[config.mk]
export PLATFORM = ihp-sg13g2
export DESIGN_NAME = inst_type_decode_flat
export DESIGN_NICKNAME = d
export VERILOG_FILES = /design/src/rtl/rv_decode_pkg.sv /design/src/rtl/inst_type_decode_if.sv /design/src/rtl/pipe_skid_buf.sv /design/src/rtl/inst_type_decode.sv /design/src/flat_wrapper.sv
export SDC_FILE = /design/constraint.sdc
export NUM_CORES = 1
export LEC_CHECK = 0
export BUFFER_PORTS_ARGS = -buffer_cell sg13g2_buf_4
export CORE_MARGIN = 22
export CORE_UTILIZATION = 40
export CTS_BUF_LIST = sg13g2_buf_4 sg13g2_buf_8
export CTS_CLUSTER_SIZE = 4
export DETAILED_ROUTE_END_ITERATION = 10
export HOLD_SLACK_MARGIN = 0.02
export PLACE_DENSITY = 0.7
export REMOVE_ABC_BUFFERS = 1
export SLEW_MARGIN = 5
export SYNTH_ARGS = -nofsm -noshare
export SYNTH_HDL_FRONTEND = slang
export SYNTH_SLANG_ARGS = --single-unit
[constraint.sdc]
create_clock -name clk -period 1.9 [get_ports clk]
set_input_delay 0.19 -clock clk [delete_from_list [all_inputs] [get_ports clk]]
set_output_delay 0.19 -clock clk [all_outputs]
set_load 0.1 [all_outputs]
[src/rtl/rv_decode_pkg.sv]
// Shared types and opcode constants for the RV32I instruction-type decoder.
package rv_decode_pkg;

  localparam int XLEN = 32;

  localparam logic [6:0] OP_R     = 7'b0110011;
  localparam logic [6:0] OP_I     = 7'b0010011;
  localparam logic [6:0] OP_L     = 7'b0000011;
  localparam logic [6:0] OP_S     = 7'b0100011;
  localparam logic [6:0] OP_B     = 7'b1100011;
  localparam logic [6:0] OP_JAL   = 7'b1101111;
  localparam logic [6:0] OP_JALR  = 7'b1100111;
  localparam logic [6:0] OP_LUI   = 7'b0110111;
  localparam logic [6:0] OP_AUIPC = 7'b0010111;

  typedef enum logic [1:0] {
    OCC_EMPTY = 2'd0,
    OCC_ONE   = 2'd1,
    OCC_TWO   = 2'd2
  } occ_state_t;

  typedef struct packed {
    logic R;
    logic I;
    logic L;
    logic S;
    logic B;
    logic J;
    logic Jr;
    logic lui;
    logic aui;
    logic illegal;
  } inst_type_t;

  typedef struct packed {
    inst_type_t       typ;
    logic [4:0]       rd;
    logic [4:0]       rs1;
    logic [4:0]       rs2;
    logic [2:0]       funct3;
    logic [6:0]       funct7;
    logic [XLEN-1:0]  instr;
    logic [XLEN-1:0]  pc;
  } dec_word_t;

endpackage

[src/rtl/inst_type_decode_if.sv]
// Fetch-side and decode-side handshake bundle of the instruction-type decoder.
interface inst_type_decode_if #(parameter int XLEN = 32);
  logic            in_valid;
  logic            in_ready;
  logic [XLEN-1:0] instr;
  logic [XLEN-1:0] pc;
  logic            flush;
  logic            out_valid;
  logic            out_ready;
  logic            R, I, L, S, B, J, Jr, lui, aui;
  logic            illegal;
  logic [4:0]      rd, rs1, rs2;
  logic [2:0]      funct3;
  logic [6:0]      funct7;
  logic [XLEN-1:0] instr_out;
  logic [XLEN-1:0] pc_out;

  modport master (
    output in_valid, instr, pc, flush, out_ready,
    input  in_ready, out_valid, R, I, L, S, B, J, Jr, lui, aui, illegal,
           rd, rs1, rs2, funct3, funct7, instr_out, pc_out
  );

  modport slave (
    input  in_valid, instr, pc, flush, out_ready,
    output in_ready, out_valid, R, I, L, S, B, J, Jr, lui, aui, illegal,
           rd, rs1, rs2, funct3, funct7, instr_out, pc_out
  );
endinterface

[src/rtl/pipe_skid_buf.sv]
// Two-entry valid/ready skid buffer; in_ready, out_valid and payload all come from flops.
module pipe_skid_buf
  import rv_decode_pkg::*;
#(
  parameter int W = 8
) (
  input  logic         clk,
  input  logic         rst,
  input  logic         flush,
  input  logic         in_valid,
  output logic         in_ready,
  input  logic [W-1:0] in_data,
  output logic         out_valid,
  input  logic         out_ready,
  output logic [W-1:0] out_data
);

  occ_state_t   state_r, state_s;
  logic [W-1:0] main_r, main_s;
  logic [W-1:0] skid_r, skid_s;
  logic         in_ready_r, out_valid_r;
  logic         accept_s, drain_s;

  // Occupancy next-state and data steering; flush overrides any accept.
  always_comb begin
    state_s  = state_r;
    main_s   = main_r;
    skid_s   = skid_r;
    accept_s = in_valid && in_ready_r;
    drain_s  = out_valid_r && out_ready;
    if (flush) begin
      state_s = OCC_EMPTY;
      main_s  = {W{1'b0}};
      skid_s  = {W{1'b0}};
    end else begin
      case (state_r)
        OCC_EMPTY: begin
          if (accept_s) begin
            main_s  = in_data;
            state_s = OCC_ONE;
          end else begin
            state_s = OCC_EMPTY;
          end
        end
        OCC_ONE: begin
          if (accept_s && drain_s) begin
            main_s  = in_data;
            state_s = OCC_ONE;
          end else if (accept_s) begin
            skid_s  = in_data;
            state_s = OCC_TWO;
          end else if (drain_s) begin
            state_s = OCC_EMPTY;
          end else begin
            state_s = OCC_ONE;
          end
        end
        OCC_TWO: begin
          if (drain_s) begin
            main_s  = skid_r;
            state_s = OCC_ONE;
          end else begin
            state_s = OCC_TWO;
          end
        end
        default: begin
          state_s = OCC_EMPTY;
        end
      endcase
    end
  end

  // State, payload and registered handshake flags.
  always_ff @(posedge clk) begin
    if (rst) begin
      state_r     <= OCC_EMPTY;
      main_r      <= {W{1'b0}};
      skid_r      <= {W{1'b0}};
      in_ready_r  <= 1'b1;
      out_valid_r <= 1'b0;
    end else begin
      state_r     <= state_s;
      main_r      <= main_s;
      skid_r      <= skid_s;
      in_ready_r  <= (state_s != OCC_TWO);
      out_valid_r <= (state_s != OCC_EMPTY);
    end
  end

  assign in_ready  = in_ready_r;
  assign out_valid = out_valid_r;
  assign out_data  = main_r;

endmodule

[src/rtl/inst_type_decode.sv]
// RV32I opcode classifier and field extractor feeding a registered skid buffer.
module inst_type_decode
  import rv_decode_pkg::*;
(
  input logic              clk,
  input logic              rst,
  inst_type_decode_if.slave bus
);

  dec_word_t word_s;
  dec_word_t out_word_s;

  // Classify the incoming word; non-11 low bits can never be a 32-bit encoding.
  always_comb begin
    word_s        = '{default: 1'b0};
    word_s.rd     = bus.instr[11:7];
    word_s.rs1    = bus.instr[19:15];
    word_s.rs2    = bus.instr[24:20];
    word_s.funct3 = bus.instr[14:12];
    word_s.funct7 = bus.instr[31:25];
    word_s.instr  = bus.instr;
    word_s.pc     = bus.pc;
    if (bus.instr[1:0] != 2'b11) begin
      word_s.typ.illegal = 1'b1;
    end else begin
      case (bus.instr[6:0])
        OP_R:     word_s.typ.R       = 1'b1;
        OP_I:     word_s.typ.I       = 1'b1;
        OP_L:     word_s.typ.L       = 1'b1;
        OP_S:     word_s.typ.S       = 1'b1;
        OP_B:     word_s.typ.B       = 1'b1;
        OP_JAL:   word_s.typ.J       = 1'b1;
        OP_JALR:  word_s.typ.Jr      = 1'b1;
        OP_LUI:   word_s.typ.lui     = 1'b1;
        OP_AUIPC: word_s.typ.aui     = 1'b1;
        default:  word_s.typ.illegal = 1'b1;
      endcase
    end
  end

  pipe_skid_buf #(.W($bits(dec_word_t))) u_skid (
    .clk       (clk),
    .rst       (rst),
    .flush     (bus.flush),
    .in_valid  (bus.in_valid),
    .in_ready  (bus.in_ready),
    .in_data   (word_s),
    .out_valid (bus.out_valid),
    .out_ready (bus.out_ready),
    .out_data  (out_word_s)
  );

  assign bus.R         = out_word_s.typ.R;
  assign bus.I         = out_word_s.typ.I;
  assign bus.L         = out_word_s.typ.L;
  assign bus.S         = out_word_s.typ.S;
  assign bus.B         = out_word_s.typ.B;
  assign bus.J         = out_word_s.typ.J;
  assign bus.Jr        = out_word_s.typ.Jr;
  assign bus.lui       = out_word_s.typ.lui;
  assign bus.aui       = out_word_s.typ.aui;
  assign bus.illegal   = out_word_s.typ.illegal;
  assign bus.rd        = out_word_s.rd;
  assign bus.rs1       = out_word_s.rs1;
  assign bus.rs2       = out_word_s.rs2;
  assign bus.funct3    = out_word_s.funct3;
  assign bus.funct7    = out_word_s.funct7;
  assign bus.instr_out = out_word_s.instr;
  assign bus.pc_out    = out_word_s.pc;

endmodule

[src/flat_wrapper.sv]
// flat-port wrapper written by rule: the top's interface ports become plain ports
module inst_type_decode_flat import rv_decode_pkg::*;
  (clk, rst, bus_in_valid, bus_instr, bus_pc, bus_flush, bus_out_ready, bus_in_ready, bus_out_valid, bus_R, bus_I, bus_L, bus_S, bus_B, bus_J, bus_Jr, bus_lui, bus_aui, bus_illegal, bus_rd, bus_rs1, bus_rs2, bus_funct3, bus_funct7, bus_instr_out, bus_pc_out);
  inst_type_decode_if #(.XLEN(32)) bus_i ();
  input logic clk;
  input logic rst;
  input wire logic [$bits(bus_i.in_valid)-1:0] bus_in_valid;
  input wire logic [$bits(bus_i.instr)-1:0] bus_instr;
  input wire logic [$bits(bus_i.pc)-1:0] bus_pc;
  input wire logic [$bits(bus_i.flush)-1:0] bus_flush;
  input wire logic [$bits(bus_i.out_ready)-1:0] bus_out_ready;
  output wire logic [$bits(bus_i.in_ready)-1:0] bus_in_ready;
  output wire logic [$bits(bus_i.out_valid)-1:0] bus_out_valid;
  output wire logic [$bits(bus_i.R)-1:0] bus_R;
  output wire logic [$bits(bus_i.I)-1:0] bus_I;
  output wire logic [$bits(bus_i.L)-1:0] bus_L;
  output wire logic [$bits(bus_i.S)-1:0] bus_S;
  output wire logic [$bits(bus_i.B)-1:0] bus_B;
  output wire logic [$bits(bus_i.J)-1:0] bus_J;
  output wire logic [$bits(bus_i.Jr)-1:0] bus_Jr;
  output wire logic [$bits(bus_i.lui)-1:0] bus_lui;
  output wire logic [$bits(bus_i.aui)-1:0] bus_aui;
  output wire logic [$bits(bus_i.illegal)-1:0] bus_illegal;
  output wire logic [$bits(bus_i.rd)-1:0] bus_rd;
  output wire logic [$bits(bus_i.rs1)-1:0] bus_rs1;
  output wire logic [$bits(bus_i.rs2)-1:0] bus_rs2;
  output wire logic [$bits(bus_i.funct3)-1:0] bus_funct3;
  output wire logic [$bits(bus_i.funct7)-1:0] bus_funct7;
  output wire logic [$bits(bus_i.instr_out)-1:0] bus_instr_out;
  output wire logic [$bits(bus_i.pc_out)-1:0] bus_pc_out;
  assign bus_i.in_valid = bus_in_valid;
  assign bus_i.instr = bus_instr;
  assign bus_i.pc = bus_pc;
  assign bus_i.flush = bus_flush;
  assign bus_i.out_ready = bus_out_ready;
  assign bus_in_ready = bus_i.in_ready;
  assign bus_out_valid = bus_i.out_valid;
  assign bus_R = bus_i.R;
  assign bus_I = bus_i.I;
  assign bus_L = bus_i.L;
  assign bus_S = bus_i.S;
  assign bus_B = bus_i.B;
  assign bus_J = bus_i.J;
  assign bus_Jr = bus_i.Jr;
  assign bus_lui = bus_i.lui;
  assign bus_aui = bus_i.aui;
  assign bus_illegal = bus_i.illegal;
  assign bus_rd = bus_i.rd;
  assign bus_rs1 = bus_i.rs1;
  assign bus_rs2 = bus_i.rs2;
  assign bus_funct3 = bus_i.funct3;
  assign bus_funct7 = bus_i.funct7;
  assign bus_instr_out = bus_i.instr_out;
  assign bus_pc_out = bus_i.pc_out;
  inst_type_decode u_core (.clk(clk), .rst(rst), .bus(bus_i));
endmodule
* Word level (Yosys, flattened, before mapping)
Index checks and enable logic that the tools add are counted.
** Storage, ports and cells
- Register bits :: 202
- Bits in latches :: 0
- Memory bits (writable) :: 0
- Memory bits (read-only) :: 0
- Input port bits :: 69
- Word-level logic and storage cells :: 55
- Memories kept :: 0
** Cells by class
- Add/subtract/negate cells :: 0
- Multiply operators :: 0
- Divide/modulo/power cells :: 0
- Order comparisons :: 0
- Eq/ne operators :: 16
- Shift operators :: 0
- Mux-type cells :: 23
- Bitwise operators :: 1
- Reduce and logical (&&, ||, !) cells :: 10
** Operator list (count)
- 2-to-1 mux 99 bit :: 3
- case mux 99 bit (3 select lines) :: 1
- == test 7 x 6 -> 1 bit (second input constant) :: 3
- == test 7 bit (second input constant) :: 3
- == test 7 x 5 -> 1 bit (second input constant) :: 2
- 2-to-1 mux 1 bit :: 13
- inequality test 2 bit (second input constant) :: 5
- 2-to-1 mux 9 bit :: 1
- OR reduction 9 bit :: 1
- 2-to-1 mux 2 bit :: 4
- == test 7 x 2 -> 1 bit (second input constant) :: 1
- case mux 2 bit (3 select lines) :: 1
- AND reduction 4 bit :: 1
- logical AND 1 bit :: 3
- AND reduction 3 bit :: 1
- nonzero test 3 bit :: 1
- == test 2 x 1 -> 1 bit (second input constant) :: 1
- == test 2 bit (second input constant) :: 1
- zero test 2 bit :: 1
- nonzero test 2 bit :: 1
- OR reduction 2 bit :: 1
- inverter 1 bit :: 1

* Logic depth before layout (Yosys ltp)
Gate-level depths: netlist (run 1).
- Depth after elaboration :: 7
- Mapped depth :: 8
- Depth with buffers taken out :: 4

* Modules after synthesis
Synthesis (run 1) repeated with hierarchy kept, for this count alone.
** Second synthesis, totals
- Cells, all modules :: 1040
- Area total of the unflattened synthesis :: 18374.4 sq um
** Modules (own cells, without submodules)
- pipe_skid_buf :: instances 1, cells each 1018, area each 18149.4 sq um
- inst_type_decode :: instances 1, cells each 22, area each 225.0 sq um

* Worst setup path before layout (run 1)
Ideal clock, no wire load.
- Path type :: register -> register
- Start :: reg u_core.u_skid.in_ready_r, in the netlist u_core.u_skid.in_ready
- End :: reg u_core.u_skid.skid_r[90]
- Setup time :: 0.126 ns
- Data arrival time :: 1.256 ns
- Data required time :: 1.774 ns
- Path slack :: 0.518 ns
- Cell stages (with the launch flop) :: 8
- Path buffers :: 3
- Cells stage by stage :: dfrbpq_1 -> nand3b_1 -> buf_4 -> or3_1 -> buf_4 -> buf_8 -> or4_1 -> a21oi_2
** On the way
- Longest elaborated chain between the ends :: 4
** Ends and longest elaborated chain
- from (decl) :: RTL line pipe_skid_buf.sv:21 : logic in_ready_r, out_valid_r;
- from (signal assigned) :: RTL line pipe_skid_buf.sv:85 : in_ready_r <= (state_s != OCC_TWO);
- logical AND 1 bit * :: RTL line pipe_skid_buf.sv:29 : accept_s = in_valid && in_ready_r;
- logical AND 1 bit :: RTL line pipe_skid_buf.sv:46 : if (accept_s && drain_s) begin
- inverter 1 bit (no line)
- AND reduction 3 bit (no line) *
- to (signal assigned) :: RTL line pipe_skid_buf.sv:78 : skid_r <= {W{1'b0}};
- to (signal assigned) :: RTL line pipe_skid_buf.sv:84 : skid_r <= skid_s;
- to (decl) :: RTL line pipe_skid_buf.sv:20 : logic [W-1:0] skid_r, skid_s;
Mark *: on every way between the ends. The rest lies on a longest branch, timed or not.
A chain may end at the register's enable or synchronous reset.

* Worst setup path in the final report (run 1)
- Start :: reg u_core.u_skid.state_r[1]
- End :: reg u_core.u_skid.main_r[33], in the netlist u_core.u_skid.out_data[33]
** On the way
- Longest elaborated chain between the ends :: 3
- Elaborated cells between the ends (all ways) :: 9
- Those cells by class :: eq/ne (5); mux (1); reduce/logical (3)
** Ends and longest elaborated chain
- from (decl) :: RTL line pipe_skid_buf.sv:18 : occ_state_t state_r, state_s;
- from (signal assigned) :: RTL line pipe_skid_buf.sv:82 : state_r <= state_s;
- == test 2 x 1 -> 1 bit, or another cell as far along :: RTL line pipe_skid_buf.sv:36 : case (state_r)
- inequality test 2 bit (no line) / nonzero test 3 bit (equally long branches)
- AND reduction 4 bit (no line)
- to (signal assigned) :: RTL line pipe_skid_buf.sv:77 : main_r <= {W{1'b0}};
- to (signal assigned) :: RTL line pipe_skid_buf.sv:83 : main_r <= main_s;
- to (decl) :: RTL line pipe_skid_buf.sv:19 : logic [W-1:0] main_r, main_s;
Parallel ways exist; a longest one is shown, timed or not.

==> key figures, run 1 <==
Status
  – Status: finished with violations
  – Failing checks: fanout limit

Finish
  – Most frequent cells in the layout: buf_4, dfrbpq_1, tiehi
  – Number of nets in the layout: 1312
  – N_diodes: 0
  – Fill cell count: 1968
  – Share of cells above drive strength 1: 19.8%
  – Area of the multi-input gates: 0.00531 sq mm
  – Register Area: 0.00745 sq mm
  – Area grow syn2layout: 33.6%
  – Commonest non-fill, non-tap cell in the layout: buf_4

Setup path
  – Critical path type: reg -> reg
  – Crit path max fanout: 8
  – CP Capture Type: flip-flop
  – Crit path required time: 2.08 ns
  – Crit path DAT: 1.67 ns
  – FF-to-FF setup slack: 0.40 ns
  – Crit path largest cell delay: 0.24 ns
  – Crit path cell chain: nand3b_1 > or2_1 > buf_4 > buf_2 > buf_1 > buf_1 > a221oi_1 > nor3_1
  – Crit start category: flip-flop
  – Critical path's slowest cell: nand3b_1
  – Critical path's most frequent cell: buf_1

STA
  – Actual slew at the worst max-slew pin: 0.606 ns
  – Fmax: 669 MHz
  – Fin crit period: 1.50 ns
  – Clk_skew: 0.00738 ns
  – Period utilization: 78.7%
  – Setup TNS: 0 ns
  – Max-fanout violation count: 1
  – Hold Vio Cnt, Final: 0
  – Finish-stage setup viols: 0
  – Slew headroom: 75.8%
  – RSZ-0062 raised after global routing: false
  – Hold WS: 0.0580 ns
  – Max Slew Vio Count: 0

Global route
  – Largest net degree at the start of global routing: 17
  – Vias in the first global route: 7427
  – First-pass GRT wire length: 50800 microns
  – All-Layer GR Usage: 8.08%
  – Initial antenna violation count: 0
  – Grt ovf: 0

Floorplan
  – Die Y: 232 microns
  – Tap Count: 0
  – Rows: 49
  – Die area: 0.0537 sq mm
  – Initial Utilization: 40.7%
  – Area of the core: 0.0347 sq mm
  – Die width: 232 microns
  – Top Ports: 170

Routing
  – WL/cell: 26.1 microns
  – DR WL Metal3: 14800 microns
  – Via count: 7064
  – DRT Metal2 WL: 16900 microns
  – DR pass1 iterations: 4
  – Metal4 routed WL: 911 microns
  – DR DRC count: 0
  – Final WL: 32600 microns
  – Drt initial violations: 300
  – Routed Antenna Nets: 0
  – Via density: 5.66

Yosys
  – Yosys reg bits: 152
  – Mapped cell area: 0.0141 sq mm
  – Cell count after synthesis: 833
  – Syn. warnings: 1
  – Syn avg cell area: 16.9 sq um
  – Sequential share of the synthesized area: 52.8%
  – Cell variety after synth: 29

Min path
  – HP Class: in -> reg

Placed design
  – DP HPWL: 26100 microns
  – # port buffers: 169
  – Placer congestion estimate: 0.554

Power
  – Internal Power: 6670 uW
  – Peak supply drop: 14.3 mV
  – Clock power share: 34.7%
  – Psw: 1730 uW
  – Sequential share of power: 53.5%
  – Static Leak: 1.11 uW
  – Net Sw Frac: 20.6%
  – Gate power share: 11.9%
  – Pwr Density: 446 mW/mm^2

Clock tree
  – CTS Sinks: 152
  – Post-CTS setup buffers: 0
  – CTS tree: built
  – Clock Latency Late Sink: 0.30 ns
  – Clock root buffer: buf_8
  – # hold bufs at CTS: 0
  – Reg clk slew, reported paths: 0.03 ns
  – CTS resizes: 0
  – CTS max path bufs: 3
  – Cts bufs inserted: 49
  – # H-tree levels: 5

Flow run
  – Total of max-cap violations: 0
## layout make-up
cell class              count  area share (%)
clock inverters             8           0.231
multi-input cells         557            28.2
tie cells                 152            5.86
repair buffers            324            19.8
flip-flops and latches    152            39.5
clock buffers              49            6.14
inverters                   7           0.202
## final timing paths
| kind | end | start | cells past startpoint |
|---|---|---|---|
| max | u_core.u_skid.out_data[33] | u_core.u_skid.state_r[1] | 8 |
| min | u_core.u_skid.skid_r[73] | bus_instr[14] | 3 |
| max reg2reg | u_core.u_skid.out_data[33] | u_core.u_skid.state_r[1] | 8 |
| min reg2reg | u_core.u_skid.skid_r[32] | u_core.u_skid.skid_r[32] | 2 |
## per-layer routing
| metal | up-vias | GRT usage [%] | part of all wire, % |
|---|---|---|---|
| Metal1 | 3735 | - | - |
| Metal2 | 3152 | 19.7 | 52 |
| Metal3 | 177 | 13.3 | 45 |
| Metal4 | 0 | 0 | 2.8 |
| Metal5 | - | 0 | 0 |
## stage by stage
stage | utilization, % | instances | area (sq um) | total power [uW] | setup slack [ns]
final | 54.3 | 1249 | 18800 | 8390 | 0.405
after global routing | 54.3 | 1249 | 18800 | 8660 | 0.322
after CTS | 54.3 | 1249 | 18800 | 8440 | 0.404
after detailed placement | 50.9 | 1192 | 17600 | 5520 | 0.399
after global placement | 50.8 | 1190 | 17600 | 5510 | 0.469
after floorplan | - | 868 | 13900 | 5160 | -1.50
## synthesized netlist by cell type (all sizes together)
master | n | area share (%)
a21oi | 75 | 5.0
nor3 | 142 | 9.1
nor2b | 3 | 0.19
a22oi | 4 | 0.31
a221oi | 74 | 7.6
nor4 | 10 | 0.93
dfrbpq | 152 | 53
nand2b | 4 | 0.30
inv | 7 | 0.27
nand4 | 1 | 0.077
buf | 116 | 9.2
nand2 | 147 | 7.6
a21o | 2 | 0.18
nand3 | 2 | 0.13
o21ai | 6 | 0.39
or4 | 5 | 0.51
nor2 | 8 | 0.41
tiehi | 1 | 0.051
or3 | 2 | 0.18
or2 | 2 | 0.13
and2 | 67 | 4.3
nand3b | 2 | 0.18
mux2 | 1 | 0.13
## power groups by stage
stage	registers [uW]	clock network (uW)	logic (uW)
after floorplan	4870	0	294
after global placement	4520	0	985
after detailed placement	4530	0	992
after CTS	4490	2950	995
after global routing	4500	3100	1060
final	4490	2910	996
## state kept, by name, summed over array words and instances (netlist names)
name                     flops
u_core.u_skid.in_ready       1
u_core.u_skid.out_data      74
u_core.u_skid.out_valid      1
u_core.u_skid.skid_r        74
u_core.u_skid.state_r        2
## worst max-delay path, delay by kind of cell, from the launching register on
kind | cells | cell delay [ns]
DFF | 1 | 0.21
and+or+nand+nor | 3 | 0.53
AOI/OAI and AO/OA | 1 | 0.15
buffers and inverters | 4 | 0.47
## kinds of logic after synthesis
logic type | synth area share (%)
AOI/OAI and AO/OA | 13.5
buffers and inverters | 9.46
DFF | 52.8
muxes | 0.129
other | 0.0515
and+or+nand+nor | 24.1
Power figures use the tool's default switching activity.
==> inputs of run 2 (changes only) <==
ABC_AREA = 1   (was default)
clock period = 1.5 ns   (was 1.9 ns; I/O delays follow)
==> key figures, run 2 <==
Routing
  – Via count: 6230 (-12%)
  – Routed Antenna Nets: 0 (unchanged)
  – DR DRC count: 0 (unchanged)
  – Final WL: 26800 microns (-18%)
  – Drt initial violations: 247 (-18%)
  – DR pass1 iterations: 4 (unchanged)
  – WL/cell: 22.1 microns (-15%)
  – Via density: 5.14 (-9.2%)

STA
  – Period utilization: 85.8% (+7.1 points)
  – Fmax: 777 MHz (+16%)
  – Max Slew Vio Count: 0 (unchanged)
  – Clk_skew: 0.00661 ns (-0.000768 ns)
  – Hold Vio Cnt, Final: 0 (unchanged)
  – Fin crit period: 1.29 ns (-0.209 ns)
  – Finish-stage setup viols: 0 (unchanged)
  – Hold WS: 0.0374 ns (-0.0206 ns)
  – Setup TNS: 0 ns (unchanged)
  – Max-fanout violation count: 1 (unchanged)
  – Actual slew at the worst max-slew pin: 0.279 ns (-0.327 ns)
  – Slew headroom: 88.9% (+13 points)
  – RSZ-0062 raised after global routing: false

Yosys
  – Yosys reg bits: 152 (unchanged)
  – Post-synth top area cell: dfrbpq_1
  – Sequential share of the synthesized area: 55.9% (+3.1 points)
  – Top post-synthesis cells by area: dfrbpq_1, a21oi_1, o21ai_1
  – Mapped cell area: 0.0133 sq mm (-5.5%)
  – Cell count after synthesis: 812 (-2.5%)
  – Syn. warnings: 1 (unchanged)
  – Top cells by count, synth: a21oi_1, dfrbpq_1, o21ai_1
  – Synth top area share: 55.9% (+3.1 points)
  – Cell variety after synth: 22 (-24%)
  – Most common cell in the netlist: a21oi_1
  – Primary FF master, synth: dfrbpq_1
  – Syn avg cell area: 16.4 sq um (-3.0%)

Setup path
  – Crit path largest cell delay: 0.21 ns (-0.03 ns)
  – R2r endpoint: u_core.u_skid.out_data[11]
  – WP buf/inv: 4 (unchanged)
  – Reg2reg start: u_core.u_skid.out_valid
  – Crit start category: flip-flop
  – CP top delay family: buffers and inverters
  – Crit path DAT: 1.46 ns (-0.21 ns)
  – Crit path cell chain: nand2_2 > o21ai_1 > nand2_2 > inv_16 > buf_4 > buf_1 > buf_1 > o21ai_1 > a21oi_1
  – CP Capture Type: flip-flop
  – Crit path max fanout: 8 (unchanged)
  – Critical path type: reg -> reg
  – Critical path's slowest cell: dfrbpq_1
  – Crit path required time: 1.68 ns (-0.40 ns)
  – FF-to-FF setup slack: 0.21 ns (-0.19 ns)
  – FF-to-FF path depth: 9 (+1)

Clock tree
  – Reg clk slew, reported paths: 0.03 ns (about the same)
  – CTS Sinks: 152 (unchanged)
  – Clock Latency Late Sink: 0.31 ns (about the same)
  – # H-tree levels: 5 (unchanged)
  – CTS max path bufs: 3 (unchanged)
  – CTS tree: built
  – CTS resizes: 0 (unchanged)
  – Post-CTS setup buffers: 0 (unchanged)
  – Cts bufs inserted: 49 (unchanged)
  – Clock root buffer: buf_8

Placed design
  – Placer congestion estimate: 0.526 (-5.1%)
  – # port buffers: 169 (unchanged)
  – DP HPWL: 21400 microns (-18%)

Flow run
  – Total of max-cap violations: 0 (unchanged)

Power
  – Peak supply drop: 13.9 mV (-2.8%)
  – Psw: 2120 uW (+23%)
  – Clock power share: 34.9% (+0.2 points)
  – Pwr Density: 588 mW/mm^2 (+32%)
  – Static Leak: 1.06 uW (-4.0%)
  – Gate power share: 10.8% (-1.1 points)
  – Sequential share of power: 54.2% (+0.7 points)
  – Internal Power: 8400 uW (+26%)
  – Pwr Total: 10500 uW (+25%)
  – Net Sw Frac: 20.1% (-0.44 points)

Status
  – Status: finished with violations
  – Failing checks: fanout limit

Global route
  – Vias in the first global route: 6475 (-13%)
  – All-Layer GR Usage: 7.07% (-1.0 points)
  – Grt ovf: 0 (unchanged)
  – Initial antenna violation count: 0 (unchanged)
  – First-pass GRT wire length: 42300 microns (-17%)
  – Routing usage on Metal3: 11.5% (-1.8 points)
  – Largest net degree at the start of global routing: 17 (unchanged)
  – Grt peak-use layer: Metal2
  – GRT Metal2 Usage: 17.4% (-2.3 points)
  – Metal4 usage: 0% (unchanged)

Finish
  – Fill cell count: 1888 (-4.1%)
  – Most frequent cells in the layout: a21oi_1, buf_4, dfrbpq_1, tiehi, o21ai_1
  – Commonest non-fill, non-tap cell in the layout: a21oi_1
  – Number of nets in the layout: 1276 (-2.7%)
  – Share of cells above drive strength 1: 20.9% (+1.1 points)
  – N_diodes: 0 (unchanged)
  – Area grow syn2layout: 34.2%

Floorplan
  – Die Y: 227 microns (-2.3%)
  – Die width: 227 microns (-2.3%)
  – Die area: 0.0513 sq mm (-4.5%)
  – Area of the core: 0.0331 sq mm (-4.6%)
  – Top Ports: 170 (unchanged)
  – Tap Count: 0 (unchanged)
  – Rows: 48 (-2.0%)
  – Initial Utilization: 40.3% (-0.40 points)

Min path
  – Min-delay src: bus_instr[4]
  – WHS Path Cells: 3 (unchanged)
  – Hold path endpoint: u_core.u_skid.skid_r[97]
  – HP Class: in -> reg
run 2: changes by cell type after synthesis, sizes merged, moves of 26 or more:
cell and delta:
a21oi +145, o21ai +143, nor3 -138, nand2 -122
nor2 +76, a221oi -74, inv +71, and2 -67
buf -26
run 2: how the worst max path moves through the flow:
| stage | from | endpoint | cells past startpoint |
|---|---|---|---|
| 2_1_floorplan | bus_flush | u_core.u_skid.out_valid | 3 |
| 3_3_place_gp | bus_out_ready | u_core.u_skid.out_data[11] | 9 |
| 3_5_place_dp | bus_out_ready | u_core.u_skid.out_data[11] | 10 |
| 4_1_cts | u_core.u_skid.out_valid | u_core.u_skid.out_data[11] | 9 |
| 5_1_grt | u_core.u_skid.out_valid | u_core.u_skid.out_data[64] | 9 |
| 6_report | u_core.u_skid.out_valid | u_core.u_skid.out_data[11] | 9 |
run 2: metrics by stage:
step / setup WS (ns) / util (%) / std cells / cell area, sq um
after global routing: 0.0862 / 54.0 / 1213 / 17900
after floorplan: -2.18 / - / 873 / 13300
after CTS: 0.202 / 54.0 / 1213 / 17900
after detailed placement: 0.198 / 50.3 / 1155 / 16700
final: 0.213 / 54.0 / 1213 / 17900
after global placement: 0.283 / 50.3 / 1153 / 16600
run 2: power groups by stage:
stage                     sequential, uW  combinational, uW  clock (uW)
after floorplan                     6180                334           0
after global placement              5750               1120           0
after detailed placement            5750               1140           0
after CTS                           5700               1140        3740
after global routing                5710               1220        3930
final                               5700               1140        3670
run 2: area by class of cell:
cell class / count / area [sq um] / share of cell area, %
Multi-Input combinational cell: 491 / 4280 / 23.9
Clock inverter: 8 / 43.5 / 0.244
Inverter: 78 / 459 / 2.57
Tie cell: 152 / 1100 / 6.17
Clock buffer: 49 / 1160 / 6.47
Sequential cell: 152 / 7450 / 41.7
Timing Repair Buffer: 283 / 3390 / 19.0
run 2: metal layers:
layer   part of all wire, %  wire (microns)
Metal2                   54           14500
Metal3                   45           12100
Metal4                 0.78             210
Metal5                    0               0
run 2: kinds of logic (layout without fill, tap and decap cells):
group / Yosys count / in the layout / synth area share (%)
simple gates: 122 / 122 / 6.95
other cells: 1 / 152 / 0.0545
compound gates: 369 / 369 / 25.2
buf+inv: 168 / 418 / 11.9
flops: 152 / 152 / 55.9
run 2: worst reg2reg max path, delay by kind of cell, from the launching register on:
| kind | cells | stage delay (ns) |
|---|---|---|
| flip-flops | 1 | 0.21 |
| AND/OR/NAND/NOR | 2 | 0.25 |
| AO/OA/AOI/OAI | 3 | 0.30 |
| buffers and inverters | 4 | 0.41 |
run 2: repair_timing:
action,4_1_cts,5_1_grt
hold buffers,1,0
hold endpoints to repair,1,0
endpoints found under the setup margin,0,0
